==> config.mk <==
export PLATFORM = asap7
export DESIGN_NAME = multicycle_alu
export DESIGN_NICKNAME = d
export VERILOG_FILES = /design/src/rtl/multicycle_alu.sv
export SDC_FILE = /design/constraint.sdc
export NUM_CORES = 1
export LEC_CHECK = 0
export ABC_AREA = 1
export ABC_CLOCK_PERIOD_IN_PS = 940
export BUFFER_PORTS_ARGS = -buffer_cell BUFx2_ASAP7_75t_R
export CORE_MARGIN = 1.2
export CORE_UTILIZATION = 29
export CORNER = TC
export CTS_CLUSTER_DIAMETER = 20
export DETAILED_ROUTE_END_ITERATION = 12
export MAX_ROUTING_LAYER = M5
export PLACE_DENSITY_LB_ADDON = 0.12
export RECOVER_POWER = 25
export SYNTH_ARGS = -nofsm -noshare
export SYNTH_HDL_FRONTEND = slang
export SYNTH_SLANG_ARGS = --single-unit
==> constraint.sdc <==
# times in ps, capacitances in fF
create_clock -name CLK -period 940 [get_ports CLK]
set_input_delay 94 -clock CLK [delete_from_list [all_inputs] [get_ports CLK]]
set_output_delay 94 -clock CLK [all_outputs]
set_load 3 [all_outputs]
==> src/rtl/multicycle_alu.sv <==
// Multicycle ALU: latches operands on START, then runs 1, WIDTH or n steps
// (single-cycle ops, shift-add multiply, bit-serial shifts) before
// publishing a registered RESULT/ZERO together with a one-cycle DONE pulse.
module multicycle_alu #(
  parameter int WIDTH = 8
) (
  input  logic             CLK,
  input  logic             RESET,
  input  logic             START,
  input  logic [WIDTH-1:0] DATA1,
  input  logic [WIDTH-1:0] DATA2,
  input  logic [2:0]       SELECT,
  output logic [WIDTH-1:0] RESULT,
  output logic             ZERO,
  output logic             BUSY,
  output logic             DONE
);

  localparam int SHW = $clog2(WIDTH);
  localparam int CW  = $clog2(WIDTH + 1);

  localparam logic [2:0] OP_FWD = 3'b000;
  localparam logic [2:0] OP_ADD = 3'b001;
  localparam logic [2:0] OP_AND = 3'b010;
  localparam logic [2:0] OP_OR  = 3'b011;
  localparam logic [2:0] OP_MUL = 3'b100;
  localparam logic [2:0] OP_SLL = 3'b101;
  localparam logic [2:0] OP_SRA = 3'b110;

  typedef enum logic {
    IDLE = 1'b0,
    EXEC = 1'b1
  } state_t;

  state_t r_state;
  state_t w_stateNext;

  logic [WIDTH-1:0] r_a;
  logic [WIDTH-1:0] r_b;
  logic [2:0]       r_sel;
  logic [WIDTH-1:0] r_acc;
  logic [CW-1:0]    r_count;
  logic [WIDTH-1:0] r_result;
  logic             r_zero;
  logic             r_done;

  logic             w_accept;
  logic             w_lastStep;
  logic [CW-1:0]    w_steps;
  logic [WIDTH-1:0] w_product;
  logic [WIDTH-1:0] w_shl;
  logic [WIDTH-1:0] w_sra;
  logic             w_shiftEn;
  logic [WIDTH-1:0] w_opResult;

  assign w_accept   = (r_state == IDLE) && START;
  assign w_lastStep = (r_state == EXEC) && (r_count == CW'(1));

  // Shift-add partial product and single-bit shifts of the working operand
  assign w_product = r_acc + (r_b[0] ? r_a : '0);
  assign w_shl     = {r_a[WIDTH-2:0], 1'b0};
  assign w_sra     = {r_a[WIDTH-1], r_a[WIDTH-1:1]};
  assign w_shiftEn = (r_b[SHW-1:0] != '0);

  // State register; reset forces IDLE immediately
  always_ff @(posedge CLK or posedge RESET) begin
    if (RESET) begin
      r_state <= IDLE;
    end else begin
      r_state <= w_stateNext;
    end
  end

  // Next state: leave IDLE on START, return once the last step is done
  always_comb begin
    w_stateNext = r_state;
    case (r_state)
      IDLE:    if (START) w_stateNext = EXEC;
      EXEC:    if (r_count == CW'(1)) w_stateNext = IDLE;
      default: w_stateNext = IDLE;
    endcase
  end

  // Step count for an op about to be accepted; a zero shift still takes one step
  always_comb begin
    w_steps = CW'(1);
    case (SELECT)
      OP_MUL:         w_steps = CW'(WIDTH);
      OP_SLL, OP_SRA: if (DATA2[SHW-1:0] != '0) w_steps = CW'(DATA2[SHW-1:0]);
      default:        w_steps = CW'(1);
    endcase
  end

  // Value produced by the current step; on the last step this is the result
  always_comb begin
    w_opResult = '0;
    case (r_sel)
      OP_FWD:  w_opResult = r_b;
      OP_ADD:  w_opResult = r_a + r_b;
      OP_AND:  w_opResult = r_a & r_b;
      OP_OR:   w_opResult = r_a | r_b;
      OP_MUL:  w_opResult = w_product;
      OP_SLL:  w_opResult = w_shiftEn ? w_shl : r_a;
      OP_SRA:  w_opResult = w_shiftEn ? w_sra : r_a;
      default: w_opResult = '0;
    endcase
  end

  // Operand latch, step counter and per-step working registers
  always_ff @(posedge CLK or posedge RESET) begin
    if (RESET) begin
      r_a     <= '0;
      r_b     <= '0;
      r_sel   <= '0;
      r_acc   <= '0;
      r_count <= '0;
    end else if (w_accept) begin
      r_a     <= DATA1;
      r_b     <= DATA2;
      r_sel   <= SELECT;
      r_acc   <= '0;
      r_count <= w_steps;
    end else if (r_state == EXEC) begin
      r_count <= r_count - CW'(1);
      case (r_sel)
        OP_MUL: begin
          r_acc <= w_product;
          r_a   <= w_shl;
          r_b   <= {1'b0, r_b[WIDTH-1:1]};
        end
        OP_SLL, OP_SRA: r_a <= w_opResult;
        default: ;
      endcase
    end
  end

  // Result, zero flag and completion pulse, updated only on the last step
  always_ff @(posedge CLK or posedge RESET) begin
    if (RESET) begin
      r_result <= '0;
      r_zero   <= 1'b1;
      r_done   <= 1'b0;
    end else begin
      r_done <= w_lastStep;
      if (w_lastStep) begin
        r_result <= w_opResult;
        r_zero   <= (w_opResult == '0);
      end
    end
  end

  assign RESULT = r_result;
  assign ZERO   = r_zero;
  assign BUSY   = (r_state == EXEC);
  assign DONE   = r_done;

endmodule

# Word level (Yosys, flattened, before mapping)
# Index checks and enable logic that the tools add are counted.
# totals
ff_bits	42
output_inout_bits	11
word_cells	58
# op_classes
addsub	3
eq_ne	10
n_mux	20
n_bitwise	3
reduce_logical	13
# op_table
op	count
2-to-1 mux 8 bit	10
one-hot mux 8 bit (7 select lines)	1
== test 3 bit (second input constant)	6
adder 8 bit	2
one-hot mux 8 bit (2 select lines)	1
nonzero test 3 bit	3
bitwise AND 8 bit	1
zero test 8 bit	1
2-to-1 mux 4 bit	2
bitwise OR 8 bit	1
one-hot mux 4 bit (2 select lines)	1
2-to-1 mux 7 bit	1
== test 3 x 2 -> 1 bit (second input constant)	2
== test 4 x 1 -> 1 bit (second input constant)	1
AND reduction 2 bit	2
nonzero test 2 bit	2
OR reduction 2 bit	2
subtractor 4 x 1 -> 4 bit (second input constant)	1
== test 3 x 1 -> 1 bit (second input constant)	1
zero test 3 bit	1
2-to-1 mux 3 bit	1
logical AND 1 bit	2
2-to-1 mux 1 bit	2
one-hot mux 1 bit (2 select lines)	1
inverter 1 bit	1

# Depth between registers and ports, before layout
# Gate-level depths: netlist (run 1).
# logic_depth
ltp_word	6
depth_mapped	16

# Least setup slack after synthesis (run 1)
# OpenSTA, ideal clock, no wires.
# synth_timing
path_kind	reg2reg
from	register r_b[0]
to	register r_a[2]
setup_ps	28.5
t_arrival_ps	353.7
setup_slack_ps	557.8
stages_incl_launch_ff	15
synth_period_minus_slack_ps	382.2
cell_sequence	DFFASRHQNx1 BUFx4f BUFx6f NOR2x2 FAx1 INVx1 FAx1 INVx1 NAND2x1 NAND3x1 NOR2x1 NAND2x1 NOR2x1 OR3x1 AOI22x1
# synth_between
elab_chain_len	6
# synth_lines
item	line	rtl
from (decl)	39	logic [WIDTH-1:0] r_b;
from (signal assigned)	129	r_b <= {1'b0, r_b[WIDTH-1:1]};
2-to-1 mux 8 bit or nonzero test 3 bit (tied branches)	60, 63	
adder 8 bit (tied with other cells)	60	assign w_product = r_acc + (r_b[0] ? r_a : '0);
one-hot mux 8 bit (7 select lines) (*)	97	case (r_sel)
one-hot mux 8 bit (2 select lines) (*)	125	case (r_sel)
2-to-1 mux 8 bit (*)	123	end else if (r_state == EXEC) begin
2-to-1 mux 8 bit (*)	117	end else if (w_accept) begin
to (signal assigned)	128	r_a <= w_shl;
to (signal assigned)	131	OP_SLL, OP_SRA: r_a <= w_opResult;
to (decl)	38	logic [WIDTH-1:0] r_a;
# Every way passes the cells marked *; elsewhere a longest branch is shown, timed or not. The select of a mux whose other input is x is not followed.
# A chain may end at the register's enable or synchronous reset.

# Final worst setup path (run 1)
# layout_timing
from	register r_b[0]
to	register r_zero (netlist: ZERO)
# layout_between
elab_chain_len	4
# layout_lines
item	line	rtl
2-to-1 mux 8 bit or nonzero test 3 bit (tied branches)	60, 63	
adder 8 bit (tied with other cells)	60	
one-hot mux 8 bit (7 select lines) (*)	97	
zero test 8 bit (*)	147	r_zero <= (w_opResult == '0);
to (signal assigned)	147	
to (decl)	44	logic r_zero;
# Every way passes the cells marked *; elsewhere a longest branch is shown, timed or not.

==> qor.yml, run 1 <==
power_and_ir_drop:
  powerDensity_nw_per_um2: 7470
  peakVddDrop_mv: 1.26
  leakage_uw: 0.0430
cells_and_area:
  fin_nets: 558
  layout_common_cells: "INVx1 (79), NAND2x1 (57), NOR2x1 (47)"
  final_common_cell: "INVx1"
  antenna-diode-count: 0
  drive_gt1_share_pct: 20.6
  area_growth_pct: 10.6
  nFillCells: 977
cts:
  path_clk_slew_ps: 27
  cts_setup_buffers: 0
  ctsHoldBuffers: 0
  cts_made_buffers: 5
  clockBufferDepth: 2
  h-tree-depth: 2
  cts_sinks: 42
  cts-root-buf: "BUFx4"
  cts_tree: "done"
  worst_skew_pair.late_latency_ps: 60
  cts_resized: 0
detailed_routing:
  drtAntennaViolNets: 0
  vias: 4173
  wl_per_cell_um: 2.19
  route.detailed.drc: 0
  routed_wl_um: 1390
  dr.pass1.iters: 4
  via_per_inst: 6.56
  dr.first_iter.drc_count: 77
floorplan:
  core_um2: 193
  die_w_um: 16.4
  die_y_um: 16.4
  io_pins: 33
  die_area_um2: 270
  num_rows: 51
  start_util_pct: 29.7
worst_setup_path:
  cpMostUsedCell: "NAND2x1"
  worstPathArrival_ps: 517
  cpLargestDelayFamily: "simple AND/OR/NAND/NOR gates"
  critPathLaunchType: "flop"
  cp_num_buf_inv: 2
  critPathCaptureType: "flop"
  cp_max_fo: 17
  path_class: "reg -> reg"
  crit_path_cell_trace: "NOR2x2, FAx1, INVx1, FAx1, INVx1, NAND2x1, NAND3x1, NOR2x1, NAND2x1, NOR2x1, NAND2x1, NOR3x1, NAND2x1, OAI21x1"
  cpPeakStageDelay_ps: 137
  crit_slowest_cell: "DFFASRHQNx1"
  crit_required_ps: 994
yosys:
  ys.flop_type: "DFFASRHQNx1"
  seq_area_frac_synth_pct: 27.9
  synth.distinct_cells: 36
  syn_inst: 474
  synth-seq-cells: 42
  syn-cell-area_um2: 57.1
  avgSynthCellArea_um2: 0.121
  async_reset_ff_share_pct: 100
  ys_warn_count: 1
run:
  maxCapViolCount: 0
timing:
  fin_setup_tns_ps: 0
  hold_viol: 0
  worst_slack_ps: 477
  relSlewSlack_pct: -21.0
  max_freq_mhz: 2160
  setup_viol: 0
  timing.final.crit_share_pct: 49.3
  fin_crit_ps: 463
  finalMaxSlewViolations: 43
  tightest_slew_ps: 387
  rsz0062_at_grt: "no"
  clock_skew_ps: 3.95
hold_path:
  hp-class: "in -> reg"
placed_design:
  hpwl_um: 1110
  dp_slack_ps: 478
  numPortBuffers: 32
  place_congestion: 0.669
global_routing:
  grt_pass1_wl_um: 2160
  grt_pass1_vias: 3950
  grt_max_degree: 43
  grt_usage_pct: 8.47
  grt.overflow.total: 0
run_status:
  status: "complete, but fails checks"
  violations: "slew limit"
## final cells by class
class | count | area (um^2) | area share [%]
flip-flops and latches | 42 | 15.9 | 25.2
well taps | 102 | 2.97 | 4.71
tie cells | 42 | 1.84 | 2.91
inverters | 87 | 4.13 | 6.53
clock buffers | 8 | 1.04 | 1.64
multi-input cells | 323 | 34.9 | 55.3
repair buffers | 32 | 2.33 | 3.69
## through the flow
step / cell area [um^2] / cells / power (uW) / util, % / hold WS, ps
floorplan: 58.9 / 515 / 405 / - / 56.4
global placement: 62.1 / 628 / 436 / 32.3 / 58.8
detailed placement: 62.1 / 628 / 437 / 32.3 / 59.4
CTS: 63.2 / 636 / 476 / 32.8 / 51.1
global route: 63.2 / 636 / 495 / 32.8 / 48.6
finish: 63.2 / 636 / 472 / 32.8 / 52.4
## registers in the layout (all words and copies together) (netlist names)
register and count:
RESULT 8, r_a 8, r_acc 8, r_b 8, r_count 4, r_sel 3
BUSY 1, DONE 1, ZERO 1
## power breakdown
group | total [uW] | internal (uW) | switching, uW | leakage [uW]
sequential | 118 | 79.6 | 38.8 | 0.00684
combinational | 315 | 125 | 190 | 0.0348
clock | 38.7 | 20.3 | 18.5 | 0.00131
total | 472 | 225 | 247 | 0.0430
## synth_stat cells, drive strengths merged, types with 3 or more instances
| master | count | area share, % |
|---|---|---|
| FA | 3 | 1.1 |
| OAI21 | 32 | 6.5 |
| AND2 | 23 | 3.6 |
| NAND2 | 58 | 9.0 |
| NAND3 | 9 | 2.5 |
| XOR2 | 12 | 3.4 |
| INV | 87 | 7.2 |
| AOI22 | 3 | 0.77 |
| OR3 | 5 | 0.77 |
| DFFASRHQN | 42 | 28 |
| AOI21 | 25 | 5.1 |
| AOI211 | 4 | 1.2 |
| AO21 | 28 | 4.3 |
| NOR2 | 49 | 7.7 |
| BUF | 21 | 3.7 |
| OAI22 | 4 | 1.0 |
| XNOR2 | 3 | 0.84 |
| AO22 | 3 | 0.69 |
| NOR3 | 7 | 2.0 |
| AO221 | 12 | 3.1 |
| AO32 | 10 | 2.0 |
| OA21 | 18 | 3.2 |
| AND3 | 14 | 2.1 |
## final timing paths
kind / startpoint / to / slack (ps) / cells after the start
min reg2reg: RESULT[0] / RESULT[0] / 58 / 1
max reg2reg: r_b[0] / ZERO / 477 / 14
max in group asynchronous: RESET / ZERO / 681 / 2
min: DATA1[6] / r_a[6] / 52 / 3
min in group asynchronous: RESET / r_a[7] / 131 / 2
max: r_b[0] / ZERO / 477 / 14
## kinds of logic (layout without fill, tap and decap cells)
group                      Yosys count  after routing  share of synthesized area [%]
DFF                                 42             42                           27.9
adders and majority gates            3              3                           1.07
xor gates and xnor gates            15             15                           4.21
buffers and inverters              108            127                           10.9
and+or+nand+nor                    166            166                           27.9
other                                1             42                         0.0766
AOI/OAI and AO/OA                  139            139                           28.0
## tightest hold or removal path, stage by stage
cell and delay [ps]:
BUFx2 16, OAI21x1 12, OAI22x1 8
## layer usage
metal	vias to the layer above	GRT usage [%]	wire length, um	share of wire (%)
M7	-	-	0	0
M2	2409	15.7	628	45
M6	0	-	0	0
M3	130	13.0	672	48
M1	1614	-	-	-
M4	20	1.43	65	4.7
M5	0	1.33	27	1.9
Power figures use the tool's default switching activity.
==> run 2: changes to the inputs <==
--- a/config.mk
+++ b/config.mk
@@ -6,7 +6,7 @@
 export NUM_CORES = 1
 export LEC_CHECK = 0
 export ABC_AREA = 1
-export ABC_CLOCK_PERIOD_IN_PS = 940
+export ABC_CLOCK_PERIOD_IN_PS = 425
 export BUFFER_PORTS_ARGS = -buffer_cell BUFx2_ASAP7_75t_R
 export CORE_MARGIN = 1.2
 export CORE_UTILIZATION = 29
==> constraint.sdc (replaced) <==
# times in ps, capacitances in fF
create_clock -name CLK -period 425 [get_ports CLK]
set_input_delay 42.5 -clock CLK [delete_from_list [all_inputs] [get_ports CLK]]
set_output_delay 42.5 -clock CLK [all_outputs]
set_load 3 [all_outputs]
==> qor.yml, run 2 (synthesis results as in run 1) <==
cts:
  clockBufferDepth: 2  # unchanged
  path_clk_slew_ps: 24  # -3 ps
  h-tree-depth: 2  # unchanged
  cts_resized: 0  # unchanged
  cts_setup_buffers: 0  # unchanged
  worst_skew_pair.late_latency_ps: 59  # about the same
  cts-root-buf: "BUFx4"
  cts_sinks: 42  # unchanged
  cts_tree: "done"
  cts_made_buffers: 5  # unchanged
global_routing:
  grt_pass1_vias: 3948  # -0.051%
  grt.overflow.total: 0  # unchanged
  grt_max_degree: 43  # unchanged
  grt_usage_pct: 8.63  # +0.15 points
  grt_pass1_wl_um: 2200  # +1.7%
worst_setup_path:
  path_class: "reg -> reg"
  worstPathArrival_ps: 447  # -70 ps
  cp_num_buf_inv: 2  # unchanged
  crit_slowest_cell: "DFFASRHQNx1"
  ff2ff_setup_slack_ps: 31  # -446 ps
  critPathCaptureType: "flop"
  crit_path_cell_trace: "NOR2x2, FAx1, INVx1, FAx1, INVx1, NAND2x1, NAND3x1, NOR2x1, NAND2x1, NOR2x1, NAND2x1, NOR3x1, NAND2x1, OAI21x1"
  crit_required_ps: 478  # -516 ps
  cpMostUsedCell: "NAND2x1"
  rr_startpoint: "r_b[0]"
  r2r_cells: 14  # unchanged
  cpLargestDelayFamily: "simple AND/OR/NAND/NOR gates"
  cpPeakStageDelay_ps: 87  # -50 ps
  critPathLaunchType: "flop"
  timing.rr.end: "ZERO"
  cp_max_fo: 6  # -11
cells_and_area:
  antenna-diode-count: 0  # unchanged
  final_common_cell: "INVx1"
  fin_nets: 573  # +2.7%
  drive_gt1_share_pct: 22.6  # +2.0 points
  layout_common_cells: "INVx1 (79), NAND2x1 (57), NOR2x1 (47)"
  area_growth_pct: 12.2
  final_area_um2: 64.1  # +1.5%
timing:
  rsz0062_at_grt: "no"
  setup_viol: 0  # unchanged
  tightest_slew_ps: 386  # -1.50 ps
  timing.final.crit_share_pct: 92.8  # +43 points
  fin_setup_tns_ps: 0  # unchanged
  whs_ps: 3.88  # -48.5 ps
  finalMaxSlewViolations: 43  # unchanged
  fin_crit_ps: 394  # -69.1 ps
  hold_viol: 0  # unchanged
  relSlewSlack_pct: -20.5  # +0.47 points
  max_freq_mhz: 2540  # +18%
  clock_skew_ps: 3.97  # +0.0194 ps
floorplan:
  io_pins: 33  # unchanged
  die_y_um: 16.4  # unchanged
  core_um2: 193  # unchanged
  die_w_um: 16.4  # unchanged
  die_area_um2: 270  # unchanged
  start_util_pct: 29.7  # unchanged
  num_rows: 51  # unchanged
placed_design:
  place_congestion: 0.645  # -3.5%
  numPortBuffers: 32  # unchanged
  place_area_um2: 63.4  # +2.0%
  hpwl_um: 1140  # +3.1%
detailed_routing:
  dr.pass1.iters: 4  # unchanged
  vias: 4295  # +2.9%
  wl_per_cell_um: 2.19  # about the same
  via_per_inst: 6.61  # +0.71%
  dr.first_iter.drc_count: 79  # +2.6%
  drtAntennaViolNets: 0  # unchanged
  route.detailed.drc: 0  # unchanged
  routed_wl_um: 1420  # +2.2%
run_status:
  status: "complete, but fails checks"
  violations: "slew limit"
power_and_ir_drop:
  leakage_uw: 0.0444  # +3.4%
  peakVddDrop_mv: 2.60  # +110%
  powerDensity_nw_per_um2: 16300  # +120%
  totalPowerFinal_uw: 1040  # +120%
hold_path:
  min_to: "r_a[7]"
  min_path_cells: 3  # unchanged
  min_from: "DATA1[7]"
  hp-class: "in -> reg"
run:
  maxCapViolCount: 0  # unchanged
run 2: power by group:
| part | switching [uW] | internal, uW | total (uW) | leakage, uW |
|---|---|---|---|---|
| sequential | 66.7 | 176 | 243 | 0.00684 |
| clock | 38.4 | 26.0 | 64.4 | 0.000733 |
| combinational | 442 | 295 | 737 | 0.0369 |
| total | 547 | 497 | 1040 | 0.0444 |
run 2: cell type report:
class                           count  area (um^2)
Clock buffer                        7        0.656
Multi-Input combinational cell    323         34.9
Inverter                           87         4.13
Fill cell                        1024          129
Sequential cell                    42         15.9
Tap cell                          102         2.97
Timing Repair Buffer               47         3.63
Tie cell                           42         1.84
run 2: layer usage:
metal / wire [um] / vias up / part of all wire, % / global-route usage (%)
M4: 68 / 21 / 4.8 / 1.43
M1: - / 1643 / - / -
M7: 0 / - / 0 / -
M5: 24 / 0 / 1.7 / 1.21
M6: 0 / 0 / 0 / -
M3: 691 / 156 / 49 / 13.2
M2: 640 / 2475 / 45 / 16.3
run 2: how the worst max path moves through the flow:
stage | cells after the start | endpoint | from | slack [ps]
2_1_floorplan | 14 | r_a[2] | r_b[0] | 43
3_5_place_dp | 13 | r_a[7] | r_b[0] | 31
4_1_cts | 14 | ZERO | r_b[0] | 31
3_3_place_gp | 12 | r_a[2] | r_b[0] | 41
5_1_grt | 14 | ZERO | r_b[0] | 10
6_report | 14 | ZERO | r_b[0] | 31
run 2: tightest hold or removal path, stage by stage:
cell and delay (ps):
BUFx2 16, OAI21x1 12, OAI21x1 9
run 2: stage by stage:
| stage | utilization [%] | setup slack, ps | std cells |
|---|---|---|---|
| 3_3_place_gp | 32.9 | 41.0 | 642 |
| 5_1_grt | 33.3 | 9.64 | 650 |
| 6_report | 33.3 | 30.7 | 650 |
| 2_1_floorplan | - | 42.8 | 515 |
| 4_1_cts | 33.3 | 30.9 | 650 |
| 3_5_place_dp | 32.9 | 31.2 | 642 |
run 2: what timing repair did:
| action | 4_1_cts | 5_1_grt |
|---|---|---|
| hold endpoints to repair | 1 | 0 |
| endpoints found under the setup margin | 0 | 0 |
| hold buffers | 1 | 0 |
==> run 3: changes to the inputs <==
--- a/config.mk
+++ b/config.mk
@@ -14,8 +14,9 @@
 export CTS_CLUSTER_DIAMETER = 20
 export DETAILED_ROUTE_END_ITERATION = 12
 export MAX_ROUTING_LAYER = M5
-export PLACE_DENSITY_LB_ADDON = 0.12
+export PLACE_DENSITY = 0.56
 export RECOVER_POWER = 25
+export REMOVE_ABC_BUFFERS = 1
 export SYNTH_ARGS = -nofsm -noshare
 export SYNTH_HDL_FRONTEND = slang
 export SYNTH_SLANG_ARGS = --single-unit
==> qor.yml, run 3 (synthesis results as in run 1) <==
detailed_routing:
  via_per_inst: 6.70  # +1.3%
  routed_wl_um: 1360  # -4.8%
  vias: 4332  # +0.86%
  drtAntennaViolNets: 0  # unchanged
  route.detailed.drc: 0  # unchanged
  wl_per_cell_um: 2.10  # -4.3%
  dr.first_iter.drc_count: 121  # +53%
  dr.pass1.iters: 4  # unchanged
global_routing:
  grt.m4_usage_pct: 2.16  # +0.74 points
  grt.overflow.total: 0  # unchanged
  grtUsagem2_pct: 14.9  # -1.4 points
  grt_usage_pct: 8.20  # -0.43 points
  grt_max_degree: 43  # unchanged
  gr-usage-m3_pct: 12.4  # -0.77 points
  grt_pass1_vias: 4074  # +3.2%
  grt_pass1_wl_um: 2140  # -3.0%
  grt.busiest_layer: "M2"
cts:
  cts_made_buffers: 5  # unchanged
  worst_skew_pair.late_latency_ps: 58  # about the same
  cts-root-buf: "BUFx4"
  cts_resized: 0  # unchanged
  cts_tree: "done"
  cts_sinks: 42  # unchanged
  ctsHoldBuffers: 0  # -1
  path_clk_slew_ps: 25  # about the same
  clockBufferDepth: 2  # unchanged
  h-tree-depth: 2  # unchanged
  cts_setup_buffers: 0  # unchanged
run_status:
  status: "complete, but fails checks"
  violations: "slew limit"
power_and_ir_drop:
  peakVddDrop_mv: 3.67  # +41%
  leakage_uw: 0.0444  # about the same
  powerDensity_nw_per_um2: 16400  # +0.43%
  internal_power_uw: 498  # +0.25%
  power.share.clock_pct: 6.7  # +0.5 points
  power_frac_comb_pct: 70.3  # -0.3 points
  power_frac_seq_pct: 23.0  # -0.3 points
  power_switching_uw: 549  # +0.33%
  swShare_pct: 52.4  # about the same
worst_setup_path:
  crit_path_cell_trace: "BUFx6f, NOR3x1, INVx1, FAx1, NAND2x1, NAND3x1, NOR2x1, NAND2x1, NOR2x1, NAND2x1, NOR3x1, NAND2x1, OAI21x1"
  path_class: "reg -> reg"
  cpPeakStageDelay_ps: 77  # -10 ps
  worstPathArrival_ps: 420  # -27 ps
  r2r_cells: 13  # -1
  critPathLaunchType: "flop"
  crit_slowest_cell: "FAx1"
  cpMostUsedCell: "NAND2x1"
  critPathCaptureType: "flop"
  cp_max_fo: 16  # +10
  crit_required_ps: 466  # -12 ps
hold_path:
  min_path_cells: 3  # unchanged
  hp-class: "in -> reg"
cells_and_area:
  layout_common_cells: "INVx1 (79), NAND2x1 (57), NOR2x1 (47)"
  drive_gt1_share_pct: 22.2  # -0.43 points
  stdcell_count: 647  # -0.46%
  fin_nets: 570  # -0.52%
  final_common_cell: "INVx1"
  regArea_um2: 15.9  # unchanged
  antenna-diode-count: 0  # unchanged
  final_util_pct: 33.2  # -0.046 points
  nFillCells: 958  # -6.4%
  multi_input_area_um2: 34.9  # unchanged
  area_growth_pct: 12.0
floorplan:
  die_y_um: 16.4  # unchanged
  num_rows: 51  # unchanged
  die_area_um2: 270  # unchanged
  start_util_pct: 29.7  # unchanged
  core_um2: 193  # unchanged
  io_pins: 33  # unchanged
  die_w_um: 16.4  # unchanged
timing:
  tightest_slew_ps: 383  # -2.27 ps
  timing.final.crit_share_pct: 89.2  # -3.6 points
  clock_skew_ps: 2.77  # -1.19 ps
  finalMaxSlewViolations: 43  # unchanged
  setup_viol: 0  # unchanged
  relSlewSlack_pct: -19.8  # +0.71 points
  max_freq_mhz: 2640  # +4.1%
  hold_viol: 0  # unchanged
  rsz0062_at_grt: "no"
  fin_crit_ps: 379  # -15.4 ps
run:
  maxCapViolCount: 0  # unchanged
placed_design:
  hpwl_um: 1090  # -5.0%
  numPortBuffers: 32  # unchanged
  dp_cells: 640  # -0.31%
  place_congestion: 0.701  # +8.7%
[run 3: worst paths after layout]
path,start,endpoint,slack [ps]
hold reg to reg,RESULT[0],RESULT[0],58
min in group asynchronous,RESET,r_acc[5],82
max in group asynchronous,RESET,ZERO,213
setup reg to reg,r_b[0],ZERO,46
setup / recovery,r_b[0],ZERO,46
hold / removal,DATA1[6],r_a[6],6
[run 3: power groups by stage]
stage / sequential, uW / clock, uW / combinational [uW]
4_1_cts: 241 / 71.8 / 736
5_1_grt: 246 / 75.4 / 771
2_1_floorplan: 249 / 0 / 605
6_report: 241 / 70.5 / 736
3_3_place_gp: 244 / 0 / 730
3_5_place_dp: 245 / 0 / 734
[run 3: per-layer routing]
layer	up-vias	wire length [um]
M2	2408	552
M4	25	136
M3	261	641
M1	1638	-
M5	0	25
M7	-	0
M6	0	0
[run 3: area by class of cell]
type,instances,share of cell area [%]
Multi-Input combinational cell,323,54.6
Tie cell,42,2.87
Tap cell,102,4.65
Timing Repair Buffer,44,5.38
Clock buffer,6,1.07
Inverter,87,6.45
Sequential cell,42,24.9
Clock inverter,1,0.114
[run 3: metrics by stage]
stage	setup TNS, ps	hold WS [ps]	total power [uW]	worst slack [ps]	cell area, um^2
after floorplan	-8.60	49.0	854	-5.94	56.8
after global placement	0	59.1	974	50.0	63.2
after detailed placement	0	59.6	979	44.1	63.2
after CTS	0	4.19	1050	46.0	64.0
after global routing	0	2.71	1090	24.9	64.0
final	0	5.50	1050	46.0	64.0
[run 3: critical path, delay by kind of cell, from the launching register on]
family	cells	cell delay [ps]
AO/OA/AOI/OAI	1	12
adder cells (fa/ha/maj)	1	77
buffers and inverters	2	52
flip-flops	1	76
AND/OR/NAND/NOR	9	142
